File: src/rtl/cci_mpf_shim_vtp_miss_arb_pkg.sv
// Shared VTP types used by the TLB miss arbiter.
//   t_tlb_4kb_va_page_idx        : 36-bit 4KB virtual page index
//   t_cci_mpf_vtp_miss_arb_state : arbiter FSM state, exported for debug
package cci_mpf_shim_vtp_miss_arb_pkg;

  localparam int VA_PAGE_IDX_W = 36;

  typedef logic [VA_PAGE_IDX_W-1:0] t_tlb_4kb_va_page_idx;

  typedef enum logic [1:0] {
    IDLE  = 2'd0,
    ISSUE = 2'd1,
    WALK  = 2'd2
  } t_cci_mpf_vtp_miss_arb_state;

endpackage

File: src/rtl/cci_mpf_shim_vtp_miss_slot.sv
// One pending-miss slot of the VTP miss arbiter.
// Ports:
//   clk, reset       : clock, asynchronous active-high reset
//   cap_en_i         : allocate the slot with cap_va_i (only when free)
//   clr_en_i         : free the slot (wins over capture)
//   dup_cmp_va_i     : VA compared against the held VA for capture dedup
//   cur_cmp_va_i     : VA compared against the held VA for completion clear
//   valid_o, va_o    : slot contents
//   miss_rdy_o       : slot is free
//   dup_hit_o        : slot valid and holds dup_cmp_va_i
//   cur_hit_o        : slot valid and holds cur_cmp_va_i
module cci_mpf_shim_vtp_miss_slot
  import cci_mpf_shim_vtp_miss_arb_pkg::*;
(
  input  logic                 clk,
  input  logic                 reset,
  input  logic                 cap_en_i,
  input  t_tlb_4kb_va_page_idx cap_va_i,
  input  logic                 clr_en_i,
  input  t_tlb_4kb_va_page_idx dup_cmp_va_i,
  input  t_tlb_4kb_va_page_idx cur_cmp_va_i,
  output logic                 valid_o,
  output t_tlb_4kb_va_page_idx va_o,
  output logic                 miss_rdy_o,
  output logic                 dup_hit_o,
  output logic                 cur_hit_o
);

  logic                 valid_q, valid_d;
  t_tlb_4kb_va_page_idx va_q, va_d;

  always_comb begin
    valid_d = valid_q;
    va_d    = va_q;
    if (clr_en_i) begin
      valid_d = 1'b0;
    end else if (cap_en_i) begin
      valid_d = 1'b1;
      va_d    = cap_va_i;
    end
  end

  always_ff @(posedge clk or posedge reset) begin
    if (reset) begin
      valid_q <= 1'b0;
      va_q    <= '0;
    end else begin
      valid_q <= valid_d;
      va_q    <= va_d;
    end
  end

  assign valid_o    = valid_q;
  assign va_o       = va_q;
  assign miss_rdy_o = !valid_q;
  assign dup_hit_o  = valid_q && (va_q == dup_cmp_va_i);
  assign cur_hit_o  = valid_q && (va_q == cur_cmp_va_i);

endmodule

File: src/rtl/cci_mpf_shim_vtp_miss_arb.sv
// Serializes TLB misses from two VTP lookup ports onto one page-table walker.
// Holds one pending miss per port, drops duplicate VAs, issues one walk at a
// time in round-robin order and retires it on matching fill, not-present or
// timeout.
// Handshakes: a request transfers on a cycle where valid and ready are both
// high (missEn&missRdy, walkReqEn&walkReqRdy); valid sources hold their
// payload stable until the transfer; walkFillEn is a single-cycle event.
// Ports:
//   clk, reset              : clock, asynchronous active-high reset
//   missEn/missVA/missRdy   : per-port miss request channel
//   walkReqEn/VA/Rdy        : walker request channel
//   walkFillEn/VA           : accepted TLB fill (completion watch)
//   walkNotPresent          : walker reports VA absent from page table
//   busy                    : a walk is issued or in flight
//   errNotPresent/errTimeout: sticky error flags, errVA = last error VA
//   walkCnt                 : completed walks, wrapping
//   dbgState                : FSM state for debug
module cci_mpf_shim_vtp_miss_arb
  import cci_mpf_shim_vtp_miss_arb_pkg::*;
#(
  parameter int WALK_TIMEOUT = 4096
)
(
  input  logic                        clk,
  input  logic                        reset,
  input  logic [1:0]                  missEn,
  input  t_tlb_4kb_va_page_idx        missVA [2],
  output logic [1:0]                  missRdy,
  output logic                        walkReqEn,
  output t_tlb_4kb_va_page_idx        walkReqVA,
  input  logic                        walkReqRdy,
  input  logic                        walkFillEn,
  input  t_tlb_4kb_va_page_idx        walkFillVA,
  input  logic                        walkNotPresent,
  output logic                        busy,
  output logic                        errNotPresent,
  output logic                        errTimeout,
  output t_tlb_4kb_va_page_idx        errVA,
  output logic [15:0]                 walkCnt,
  output t_cci_mpf_vtp_miss_arb_state dbgState
);

  localparam int TW = (WALK_TIMEOUT > 1) ? $clog2(WALK_TIMEOUT) : 1;
  localparam logic [TW-1:0] TIMER_LAST = TW'(WALK_TIMEOUT - 1);

  t_cci_mpf_vtp_miss_arb_state state_q, state_d;
  logic                        grant_q, grant_d;
  logic                        rr_q, rr_d;
  t_tlb_4kb_va_page_idx        cur_va_q, cur_va_d;
  logic [TW-1:0]               timer_q, timer_d;
  logic                        err_np_q, err_np_d;
  logic                        err_to_q, err_to_d;
  t_tlb_4kb_va_page_idx        err_va_q, err_va_d;
  logic [15:0]                 walk_cnt_q, walk_cnt_d;

  logic [1:0]           slot_valid;
  t_tlb_4kb_va_page_idx slot_va [2];
  logic [1:0]           accept, dup, cap_en, clr_en, dup_hit, cur_hit;
  logic                 in_flight;
  logic                 done;

  assign in_flight = (state_q != IDLE);

  // Slot p's dedup comparator checks the other port's incoming VA, so
  // dup_hit[p] means "port !p is missing on a VA that slot p already holds".
  for (genvar p = 0; p < 2; p++) begin : g_slot
    cci_mpf_shim_vtp_miss_slot u_slot (
      .clk          (clk),
      .reset        (reset),
      .cap_en_i     (cap_en[p]),
      .cap_va_i     (missVA[p]),
      .clr_en_i     (clr_en[p]),
      .dup_cmp_va_i (missVA[1-p]),
      .cur_cmp_va_i (cur_va_q),
      .valid_o      (slot_valid[p]),
      .va_o         (slot_va[p]),
      .miss_rdy_o   (missRdy[p]),
      .dup_hit_o    (dup_hit[p]),
      .cur_hit_o    (cur_hit[p])
    );

    assert property (@(posedge clk) disable iff (reset) !(missEn[p] && !missRdy[p]))
      else $error("miss arb: missEn on port %0d while its slot is occupied", p);
  end

  // Capture / dedup. A duplicate is accepted but allocates nothing. When both
  // ports present the same VA in one cycle port 0 owns it.
  always_comb begin
    accept[0] = missEn[0] && missRdy[0];
    accept[1] = missEn[1] && missRdy[1];
    dup[0]    = (in_flight && (missVA[0] == cur_va_q)) || dup_hit[1];
    dup[1]    = (in_flight && (missVA[1] == cur_va_q)) || dup_hit[0] ||
                (accept[0] && (missVA[0] == missVA[1]));
    cap_en[0] = accept[0] && !dup[0];
    cap_en[1] = accept[1] && !dup[1];
  end

  // FSM next state plus all datapath registers.
  always_comb begin
    state_d    = state_q;
    grant_d    = grant_q;
    rr_d       = rr_q;
    cur_va_d   = cur_va_q;
    timer_d    = timer_q;
    err_np_d   = err_np_q;
    err_to_d   = err_to_q;
    err_va_d   = err_va_q;
    walk_cnt_d = walk_cnt_q;
    clr_en     = '0;
    done       = 1'b0;

    unique case (state_q)
      IDLE: begin
        if (|slot_valid) begin
          grant_d  = slot_valid[rr_q] ? rr_q : !rr_q;
          cur_va_d = slot_va[grant_d];
          state_d  = ISSUE;
        end
      end

      ISSUE: begin
        if (walkReqRdy) begin
          state_d = WALK;
          timer_d = '0;
        end
      end

      WALK: begin
        timer_d = timer_q + TW'(1);
        if (walkFillEn && (walkFillVA == cur_va_q)) begin
          done = 1'b1;
        end else if (walkNotPresent) begin
          done     = 1'b1;
          err_np_d = 1'b1;
          err_va_d = cur_va_q;
        end else if (timer_q == TIMER_LAST) begin
          done     = 1'b1;
          err_to_d = 1'b1;
          err_va_d = cur_va_q;
        end

        if (done) begin
          clr_en[grant_q]  = 1'b1;
          clr_en[!grant_q] = cur_hit[!grant_q];
          rr_d             = !grant_q;
          walk_cnt_d       = walk_cnt_q + 16'd1;
          state_d          = IDLE;
        end
      end

      default: state_d = IDLE;
    endcase
  end

  always_ff @(posedge clk or posedge reset) begin
    if (reset) begin
      state_q    <= IDLE;
      grant_q    <= 1'b0;
      rr_q       <= 1'b0;
      cur_va_q   <= '0;
      timer_q    <= '0;
      err_np_q   <= 1'b0;
      err_to_q   <= 1'b0;
      err_va_q   <= '0;
      walk_cnt_q <= '0;
    end else begin
      state_q    <= state_d;
      grant_q    <= grant_d;
      rr_q       <= rr_d;
      cur_va_q   <= cur_va_d;
      timer_q    <= timer_d;
      err_np_q   <= err_np_d;
      err_to_q   <= err_to_d;
      err_va_q   <= err_va_d;
      walk_cnt_q <= walk_cnt_d;
    end
  end

  assign walkReqEn     = (state_q == ISSUE);
  assign walkReqVA     = walkReqEn ? cur_va_q : '0;
  assign busy          = in_flight;
  assign errNotPresent = err_np_q;
  assign errTimeout    = err_to_q;
  assign errVA         = err_va_q;
  assign walkCnt       = walk_cnt_q;
  assign dbgState      = state_q;

endmodule

File: config.mk
export PLATFORM = asap7
export DESIGN_NAME = cci_mpf_shim_vtp_miss_arb
export DESIGN_NICKNAME = d
export VERILOG_FILES = /design/src/rtl/cci_mpf_shim_vtp_miss_arb_pkg.sv /design/src/rtl/cci_mpf_shim_vtp_miss_slot.sv /design/src/rtl/cci_mpf_shim_vtp_miss_arb.sv
export SDC_FILE = /design/constraint.sdc
export NUM_CORES = 1
export LEC_CHECK = 0
export CORE_ASPECT_RATIO = 1.5
export CORE_MARGIN = 1
export CORE_UTILIZATION = 51
export CORNER = BC
export CTS_BUF_LIST = BUFx8_ASAP7_75t_R BUFx16f_ASAP7_75t_R
export DETAILED_ROUTE_END_ITERATION = 6
export DONT_BUFFER_PORTS = 1
export PLACE_DENSITY = 0.7
export SYNTH_ARGS = -nofsm -noshare
export SYNTH_HDL_FRONTEND = slang
export SYNTH_SLANG_ARGS = --single-unit
File: constraint.sdc
# times in ps, capacitances in fF
create_clock -name clk -period 490 [get_ports clk]
set_input_delay 49 -clock clk [delete_from_list [all_inputs] [get_ports clk]]
set_output_delay 49 -clock clk [all_outputs]
set_load 5 [all_outputs]
* Yosys cells after proc, flatten, opt, wreduce, memory -nomap -nowiden *
Cells that the tools add are included.
W data, S select, Z words.

storage, ports and cells
  flip-flop bits (word level) = 180
  input bits = 115
  output and inout port bits = 96
  word-level logic and storage cells = 111

operators by class
  add/sub/neg operators = 2
  order comparisons = 6
  equality and inequality tests = 14
  muxes and demuxes = 32
  bitwise operators = 5
  reduce and logical (&&, ||, !) cells = 39

operators by type and width
  kind                     count
  $eq A36 B36 Y1           8
  $mux W36                 6
  $pmux W12 S2             1
  $add A16 B1 Y16 const B  1
  $mux W1                  15
  $logic_and A1 B1 Y1      14
  $add A12 B1 Y12 const B  1
  $eq A12 B12 Y1 const B   1
  $mux W12                 1
  $mux W2                  5
  $reduce_and A2 Y1        5
  $reduce_bool A2 Y1       5
  $reduce_and A3 Y1        3
  $logic_not A1 Y1         6
  $lt A1 B2 Y1 const B     3
  $pmux W2 S3              1
  $ne A2 B2 Y1 const B     2
  $not A1 Y1               4
  $reduce_and A4 Y1        1
  $logic_or A1 B1 Y1       3
  $bwmux W2                1
  $demux W1 S1             2
  $eq A2 B1 Y1 const B     1
  $eq A2 B2 Y1 const B     1
  other kinds (6)          7

* Depth between registers and ports, before layout *
Gate-level depths: netlist (run 1).

  word-level depth = 10
  mapped depth = 12
  mapped depth without buffers = 8

* Cells and area by module *
A second synthesis (run 1) with hierarchy kept.

second synthesis, totals
  cell total of the unflattened synthesis = 1,424
  area, all modules = 189.409 um2

modules (own cells, without submodules)
  module                      instances  cells an instance  area an instance (um2)  seq. area each (um2)
  cci_mpf_shim_vtp_miss_arb   1          856                112.893                 40.182
  cci_mpf_shim_vtp_miss_slot  2          284                38.258                  14.026

* Worst setup path before layout (run 1) *
Ideal clock, no wire load.

  path type = register to register
  start point = register timer_q[3]
  end point = register g_slot[0].u_slot.va_q[0]
  setup time = 14.7 ps
  arrival time = 293.9 ps
  setup slack = 181.4 ps
  stages on the path, launching flop included = 12
  buffers on the path = 3
  period minus slack after synthesis = 308.6 ps
  path through = DFFASRHQNx1 -> OR5x1 -> OR5x1 -> BUFx3 -> NOR2x2 -> NOR2x1 -> AO21x2 -> BUFx6f -> AO21x1 -> NAND2x1 -> BUFx2 -> OA21x2

on the way
  cells in the longest elaborated chain, start to end = 9

ends and longest elaborated chain
  element                             line                              text
  start, declared                     cci_mpf_shim_vtp_miss_arb.sv:50   logic [TW-1:0] timer_q, timer_d;
  start signal, assigned              cci_mpf_shim_vtp_miss_arb.sv:171  timer_q <= timer_d;
  $eq A12 B12 Y1                      cci_mpf_shim_vtp_miss_arb.sv:136  end else if (timer_q == TIMER_LAST) begin
  $mux W1                             cci_mpf_shim_vtp_miss_arb.sv:136
  $mux W1                             cci_mpf_shim_vtp_miss_arb.sv:132  end else if (walkNotPresent) begin
  $mux W1                             cci_mpf_shim_vtp_miss_arb.sv:130  if (walkFillEn && (walkFillVA == cur_va_q)) begin
  $mux W1                             cci_mpf_shim_vtp_miss_arb.sv:112  unique case (state_q)
  $mux W2                             cci_mpf_shim_vtp_miss_arb.sv:142  if (done) begin
  $mux W2                             cci_mpf_shim_vtp_miss_arb.sv:112
  $not A1 Y1 (no source line)         --
  $reduce_and A2 Y1 (no source line)  --
  end signal, assigned                cci_mpf_shim_vtp_miss_slot.sv:49  va_q <= va_d;
  end, declared                       cci_mpf_shim_vtp_miss_slot.sv:30  t_tlb_4kb_va_page_idx va_q, va_d;

No other way between the ends. The select of a mux whose other input is x is not followed.
A chain may end at the register's enable or synchronous reset.

* Final worst setup path (run 1) *
  start point = register cur_va_q[4]
  end point = register g_slot[0].u_slot.va_q[11]

on the way
  cells in the longest elaborated chain, start to end = 9

ends and longest elaborated chain
  element                                      line                              text
  start, declared                              cci_mpf_shim_vtp_miss_arb.sv:49   t_tlb_4kb_va_page_idx cur_va_q, cur_va_d;
  start signal, assigned                       cci_mpf_shim_vtp_miss_arb.sv:170  cur_va_q <= cur_va_d;
  $eq A36 B36 Y1                               cci_mpf_shim_vtp_miss_slot.sv:57  assign cur_hit_o = valid_q && (va_q == cur_cmp_va_i);
  $logic_and A1 B1 Y1                          cci_mpf_shim_vtp_miss_slot.sv:57
  $mux W1 (implied by the code) (2 in series)  cci_mpf_shim_vtp_miss_arb.sv:144  clr_en[!grant_q] = cur_hit[!grant_q];
  $bwmux W2                                    cci_mpf_shim_vtp_miss_arb.sv:144
  $mux W2                                      cci_mpf_shim_vtp_miss_arb.sv:142
  $mux W2                                      cci_mpf_shim_vtp_miss_arb.sv:112
  $not A1 Y1 (no source line)                  --
  $reduce_and A2 Y1 (no source line) (*)       --

Every way passes the cells marked *; elsewhere a longest branch is shown, timed or not. The select of a mux whose other input is x is not followed.

==> key figures, run 1 <==
Outcome
  – Status: complete, no violations

Cells and area
  – Non-filler cells, final: 1754
  – FILL cells: 1903
  – Diode count: 0
  – Share of layout cells above drive strength 1: 33.88%
  – Sequential cell area: 68.23 µm²
  – Area of the multi-input gates: 101.4 µm²
  – Nets: 1684
  – P&R area growth vs syn: 12.40%

Placement
  – DP HPWL: 4.790 mm
  – # port buffers: 0
  – Post-Place Worst Slack: 124.8 ps
  – Inst Count DP: 1622
  – Placer Congestion: 0.7411

Critical path
  – Cell chain of the critical path: XNOR2x1, OR4x1, OR4x1, OR5x1, AO21x2, AO21x1, NAND2x1, BUFx6f, OA21x2, BUFx2
  – CP endpoint kind: register
  – Worst reg-to-reg path cell count: 10
  – Crit path DAT: 440 ps
  – CP Data Required Time: 538 ps
  – Crit Path Class: register to register
  – Worst-path fanout max: 22
  – Slowest cell on the critical path: DFFASRHQNx1
  – Most common cell on crit path: OR4x1
  – Worst setup SP type: register
  – R2R Setup Slk: 99 ps
  – Slowest Stage Delay on Critical Path: 75 ps

Clock tree
  – Clock Path Buffers: 2
  – Clock root buffer: BUFx8
  – PostCTS Resize Cnt: 0
  – Worst skew pair latency: 64 ps
  – CTS tree: done
  – Clock sink count: 180
  – CTS clk-pin slew, worst paths: 14 ps
  – H-tree depth: 4
  – Number of CTS-inserted buffers: 17

Synthesis
  – Syn_area_per_cell: 0.1382 µm²
  – Post-Syn Area: 185.3 µm²
  – Yosys cell types: 30
  – Sequential fraction of the synthesis area: 36.82%
  – Post-Synthesis Cells: 1341
  – Number of synthesized register bits: 180
  – Synth Warn #: 1

STA
  – Hold Vio Cnt, Final: 0
  – Fmax: 2.555 GHz
  – Final number of setup-violating endpoints: 0
  – RSZ-0062 raised after global routing: no
  – Min Tclk post-route: 391.5 ps
  – Final Max Slew Viols: 0
  – Worst-margin pin slew: 162.1 ps
  – Final TNS setup: 0 ps
  – Fin crit share: 79.89%
  – Worst slew margin: 49.33%
  – Min setup slack post-route: 98.54 ps
  – Clk_skew: 6.481 ps

Route
  – Post-DR vias/cell: 8.515
  – DRT Pass-1 Iters: 4
  – Vias after detailed routing: 14940
  – Antenna-violating nets left: 0
  – Drt wl/cell: 3.633 µm
  – Routed Wire Length: 6.372 mm
  – Detailed Route Iter0 Violations: 400
  – DRC: 0

Pwr
  – Pwr dens: 20860 nW/µm²
  – Power, Total: 4.345 mW
  – Leak Pwr: 113.0 nW
  – Max IR drop VDD: 7.439 mV

GRT
  – Grt total ovfl: 0
  – Largest net degree at the start of global routing: 99
  – Global Route Usage Sum: 16.92%
  – Global-route wire length before repair: 8.706 mm
  – Number of global-route vias before repair: 12850

Flow run
  – Max-Cap Viols: 0

Die
  – IO Count: 211
  – Core Region: 359.9 µm²
  – Rows: 86
  – Die Width: 17.56 µm
  – Initial core utilization: 51.49%
  – Die Y: 25.35 µm
  – Die area: 445.1 µm²

Worst hold path
  – Hold crit path type: input pin to register
  – Worst Hold Path Cells: 3
[stage by stage]
step | hold WS (ps) | cell area, µm² | util, %
global route | 0.01345 | 208.3 | 57.88
finish | 1.518 | 208.3 | 57.88
CTS | 0.02626 | 207.3 | 57.59
floorplan | 46.28 | 193.1 | -
detailed placement | 48.89 | 193.2 | 53.69
global placement | 48.88 | 192.9 | 53.61
[final timing paths]
kind | from | endpoint
max in group asynchronous | reset | g_slot[1].u_slot.va_o[24]
worst max register to register | cur_va_q[4] | g_slot[0].u_slot.va_o[11]
min in group asynchronous | reset | walkCnt[8]
worst max-delay path | cur_va_q[4] | g_slot[0].u_slot.va_o[11]
worst min register to register | rr_q | rr_q
worst min-delay path | missVA[65] | g_slot[0].u_slot.va_o[29]
[worst max-delay path: cells and delay by family (launching register included)]
family                 cells  cell delay, ps
AO/OA/AOI/OAI              3              81
flip-flops                 1              75
XOR/XNOR                   1              27
AND/OR/NAND/NOR            4             138
buffers and inverters      2              42
[cell usage after synthesis, drive strengths merged]
cell / count / area [µm²]
BUF: 95 / 7.567
AND3: 42 / 3.674
DFFASRHQN: 180 / 68.23
OA21: 138 / 14.08
AO21: 118 / 10.34
XNOR2: 126 / 20.43
OR3: 10 / 0.8748
AO22: 47 / 6.167
AO222: 4 / 0.6998
OAI22: 24 / 3.499
OR5: 29 / 3.383
OA222: 2 / 0.3499
OR4: 62 / 6.328
OR2: 10 / 0.8748
AND2: 33 / 2.887
NOR2: 35 / 3.120
OA211: 10 / 1.166
TIEHI: 1 / 0.04374
INV: 185 / 8.092
OAI21: 9 / 1.050
XOR2: 69 / 11.07
NAND2: 80 / 6.998
AOI21: 10 / 1.166
AO221: 22 / 3.208
[layer usage]
| metal | wire, µm | vias up | global-route usage (%) |
|---|---|---|---|
| M3 | 3067 | 1644 | 34.36 |
| M6 | 16 | 4 | 0.1010 |
| M1 | - | 4791 | - |
| M2 | 1742 | 8163 | 33.15 |
| M5 | 511 | 13 | 8.461 |
| M4 | 1021 | 320 | 7.035 |
| M7 | 11 | - | 0.1257 |
[registers in the layout (all words and copies together), names as in the netlist]
signal / cells
rr_q: 1
errNotPresent: 1
timer_q: 12
cur_va_q: 36
errTimeout: 1
g_slot.u_slot.valid_o: 2
dbgState: 2
walkCnt: 16
g_slot.u_slot.va_o: 72
errVA: 36
grant_q: 1
[repair_timing]
action                    in CTS  in global routing
hold endpoints to repair      97                 14
hold buffers                  86                 14
setup buffers                  0                  0
[cells in the final DEF, fill, tap and decap left out, types with 10 or more instances in the layout]
master       count
BUFx2          100
NOR2x1          34
OR2x2           10
XNOR2x2        111
AO21x1         117
NAND2x1         80
OR4x1           62
AOI21x1         10
OA211x2         10
OR3x1           10
XOR2x2          69
AND3x1          42
AO221x1         22
OAI22x1         24
DFFASRHQNx1    180
BUFx3           20
INVx1          185
OR5x1           29
XNOR2x1         15
AO22x1          47
AND2x2          33
TIEHIx1        180
BUFx16f         16
OA21x2         138
[area by class of cell]
class	instances	area share, %
Clock inverter	15	1.190
Clock buffer	17	2.548
Timing Repair Buffer	125	4.746
Tap cell	172	2.408
Tie cell	180	3.780
Sequential cell	180	32.76
Inverter	185	3.899
Multi-Input combinational cell	880	48.67
[cells by family (layout without fill, tap and decap cells)]
group | count (synthesis) | in the layout | share of synthesized area, %
AO/OA/AOI/OAI | 384 | 384 | 22.52
XOR/XNOR | 195 | 195 | 17.00
buffers and inverters | 280 | 342 | 8.451
flip-flops | 180 | 180 | 36.82
other | 1 | 180 | 0.02361
AND/OR/NAND/NOR | 301 | 301 | 15.19
[where the power goes]
group          switching, mW  internal, mW
logic                   1.15          1.24
registers              0.447         0.913
clock network          0.268         0.335
total                   1.86          2.48
No activity file was read; power rests on OpenSTA's default activity.
==> inputs of run 2 (changes only) <==
--- a/config.mk
+++ b/config.mk
@@ -12,7 +12,7 @@
 export CTS_BUF_LIST = BUFx8_ASAP7_75t_R BUFx16f_ASAP7_75t_R
 export DETAILED_ROUTE_END_ITERATION = 6
 export DONT_BUFFER_PORTS = 1
-export PLACE_DENSITY = 0.7
+export PLACE_DENSITY = 0.72
 export SYNTH_ARGS = -nofsm -noshare
 export SYNTH_HDL_FRONTEND = slang
 export SYNTH_SLANG_ARGS = --single-unit
==> constraint.sdc (replaced) <==
# times in ps, capacitances in fF
create_clock -name clk -period 340 [get_ports clk]
set_input_delay 34 -clock clk [delete_from_list [all_inputs] [get_ports clk]]
set_output_delay 34 -clock clk [all_outputs]
set_load 5 [all_outputs]
==> run 2 against run 1 <==
Net effect: the run now ends with hold timing unresolved; register-to-register slack got worse by 93 ps; final cell count rose by 10%; largest cell class unchanged; highest routed layer unchanged; first-iteration DRC count rose by 2.5%; clock skew rose by 5.8 ps; maximum frequency rose by 17%; sequential power rose by 31%.
==> key figures, run 2 (same netlist as run 1, synthesis figures left out) <==
STA
  – Worst-margin pin slew: 197.8 ps (was 162.1 ps)
  – RSZ-0062 raised after global routing: no (unchanged)
  – Worst slew margin: 38.18% (was 49.33%)
  – Min Tclk post-route: 334.8 ps (was 391.5 ps)
  – Clk_skew: 12.32 ps (was 6.481 ps)
  – Final number of setup-violating endpoints: 0 (unchanged)
  – Hold Vio Cnt, Final: 2 (was 0)
  – Fin crit share: 98.47% (was 79.89%)
  – Final Max Slew Viols: 0 (unchanged)
  – Hold slack: -0.5512 ps (was 1.518 ps)
  – Final TNS setup: 0 ps (unchanged)
  – Fmax: 2.987 GHz (was 2.555 GHz)

Clock tree
  – Worst skew pair latency: 68 ps (was 64 ps)
  – H-tree depth: 4 (unchanged)
  – Clock root buffer: BUFx8 (unchanged)
  – Number of CTS-inserted buffers: 17 (unchanged)
  – Clock Path Buffers: 2 (unchanged)
  – Clock sink count: 180 (unchanged)
  – CTS tree: done (unchanged)
  – CTS clk-pin slew, worst paths: 16 ps (was 14 ps)

GRT
  – Grt total ovfl: 0 (unchanged)
  – Global Route Usage Sum: 17.71% (was 16.92%)
  – Number of global-route vias before repair: 13630 (was 12850)
  – Global-route wire length before repair: 9.127 mm (was 8.706 mm)
  – Largest net degree at the start of global routing: 82 (was 99)

Cells and area
  – Diode count: 0 (unchanged)
  – Share of layout cells above drive strength 1: 40.74% (was 33.88%)
  – Most frequent cells in the layout: BUFx2 (214), INVx1 (185), DFFASRHQNx1 (180), TIEHIx1 (180), OA21x2 (138) (was INVx1 (185), DFFASRHQNx1 (180), TIEHIx1 (180))
  – Max reg flops: 72 (unchanged)
  – Commonest non-fill, non-tap cell in the layout: BUFx2 (was INVx1)
  – Nets: 1867 (was 1684)
  – P&R area growth vs syn: 20.28% (was 12.40%)

Die
  – IO Count: 211 (unchanged)
  – Rows: 86 (unchanged)
  – Die area: 445.1 µm² (unchanged)
  – Die Width: 17.56 µm (unchanged)
  – Die Y: 25.35 µm (unchanged)
  – Core Region: 359.9 µm² (unchanged)
  – Initial core utilization: 51.49% (unchanged)

Outcome
  – Violated checks: hold timing
  – Status: finished, violations left (was complete, no violations)

Route
  – DRT Pass-1 Iters: 4 (unchanged)
  – Post-DR vias/cell: 8.214 (was 8.515)
  – Uppermost layer routed: M7 (unchanged)
  – Routed Wire Length: 6.658 mm (was 6.372 mm)
  – DRC: 0 (unchanged)
  – Wire length on M3: 3.281 mm (was 3.067 mm)
  – Antenna-violating nets left: 0 (unchanged)
  – Vias after detailed routing: 15910 (was 14940)
  – Wire length on M4: 1.086 mm (was 1.021 mm)
  – M2 wire length: 1.775 mm (was 1.742 mm)
  – Detailed Route Iter0 Violations: 410 (was 400)
  – Drt wl/cell: 3.437 µm (was 3.633 µm)

Pwr
  – Max IR drop VDD: 12.93 mV (was 7.439 mV)
  – Internal power: 3.846 mW (was 2.484 mW)
  – Flop pwr share: 26.9% (was 31.3%)
  – Pwr dens: 29740 nW/µm² (was 20860 nW/µm²)
  – Sw power: 2.782 mW (was 1.861 mW)
  – Leak Pwr: 124.3 nW (was 113.0 nW)
  – Power share of the clock group: 13.1% (was 13.9%)
  – Sw Ratio: 41.98% (was 42.82%)
  – Logic pwr share: 60.0% (was 54.8%)

Critical path
  – Cell chain of the critical path: XNOR2x2, OR4x1, OR5x1, OR5x1, OR4x1, AND3x1, NAND2x1, BUFx6f, OA21x2, BUFx2 (was XNOR2x1, OR4x1, OR4x1, OR5x1, AO21x2, AO21x1, NAND2x1, BUFx6f, OA21x2, BUFx2)
  – Slowest Stage Delay on Critical Path: 57 ps (was 75 ps)
  – Slowest cell on the critical path: DFFASRHQNx1 (unchanged)
  – CP Data Required Time: 387 ps (was 538 ps)
  – Crit path DAT: 382 ps (was 440 ps)
  – Crit Path Class: register to register (unchanged)
  – Worst setup SP type: register (unchanged)
  – Worst-path fanout max: 29 (was 22)
  – CP endpoint kind: register (unchanged)

Placement
  – # port buffers: 0 (unchanged)
  – DP HPWL: 5.048 mm (was 4.790 mm)
  – Placer Congestion: 0.7517 (was 0.7411)

Worst hold path
  – Hold crit path type: input pin to register (unchanged)

Flow run
  – Max-Cap Viols: 0 (unchanged)
run 2: per-layer routing:
layer / vias to the layer above / GRT usage, %
M1: 5162 / -
M2: 8581 / 34.47
M3: 1795 / 36.70
M4: 340 / 6.831
M5: 20 / 7.852
M6: 12 / 0.01442
M7: - / 1.395
run 2: power by group through the flow:
stage,Clock [mW],Sequential (mW),Combinational (mW)
5_1_grt,0.892,1.79,4.06
6_report,0.870,1.78,3.98
3_5_place_dp,0,1.79,3.65
4_1_cts,0.863,1.77,3.88
2_1_floorplan,0,1.61,3.22
3_3_place_gp,0,1.79,3.63
run 2: repair_timing:
action                                  in CTS  in global routing
hold buffers                               201                 13
endpoints found under the setup margin       0                 30
gates resized for setup                      0                  1
setup buffers                                0                 11
hold endpoints to repair                   155                 17
run 2: worst paths after layout:
path / start / endpoint / slack, ps / cells past startpoint
setup / recovery: g_slot[1].u_slot.va_o[21] / g_slot[0].u_slot.va_o[19] / 5 / 10
hold / removal: missVA[64] / g_slot[0].u_slot.va_o[28] / -0.6 / 3
max in group asynchronous: reset / errVA[30] / 217 / 4
min in group asynchronous: reset / errVA[5] / 7 / 3
hold reg to reg: g_slot[1].u_slot.va_o[29] / g_slot[1].u_slot.va_o[29] / 51 / 1
setup reg to reg: g_slot[1].u_slot.va_o[21] / g_slot[0].u_slot.va_o[19] / 5 / 10
run 2: worst max-delay path, delay by kind of cell, from the launching register on:
kind,cells,cell delay (ps)
compound gates,1,23
flops,1,57
buf+inv,2,36
xor+xnor,1,30
simple gates,6,157
run 2: cell type report:
type	count	area, µm²
sequential	180	68.23
timing repair buffer	308	24.65
inverter	185	8.136
tap	172	5.016
clock inverter	15	2.304
clock buffer	17	5.307
tie	180	7.873
fill	1936	137.0
multi-input combinational	880	101.4
run 2: stage by stage:
| stage | instances | util (%) | power, mW | setup slack (ps) | instance area, µm² |
|---|---|---|---|---|---|
| after global placement | 1680 | 55.17 | 5.414 | 23.56 | 198.5 |
| final | 1937 | 61.94 | 6.628 | 5.186 | 222.9 |
| after global routing | 1937 | 61.94 | 6.738 | 3.425 | 222.9 |
| after detailed placement | 1680 | 55.17 | 5.439 | 21.27 | 198.5 |
| after CTS | 1913 | 61.35 | 6.511 | 3.434 | 220.8 |
| after floorplan | 1520 | - | 4.833 | 31.41 | 193.1 |
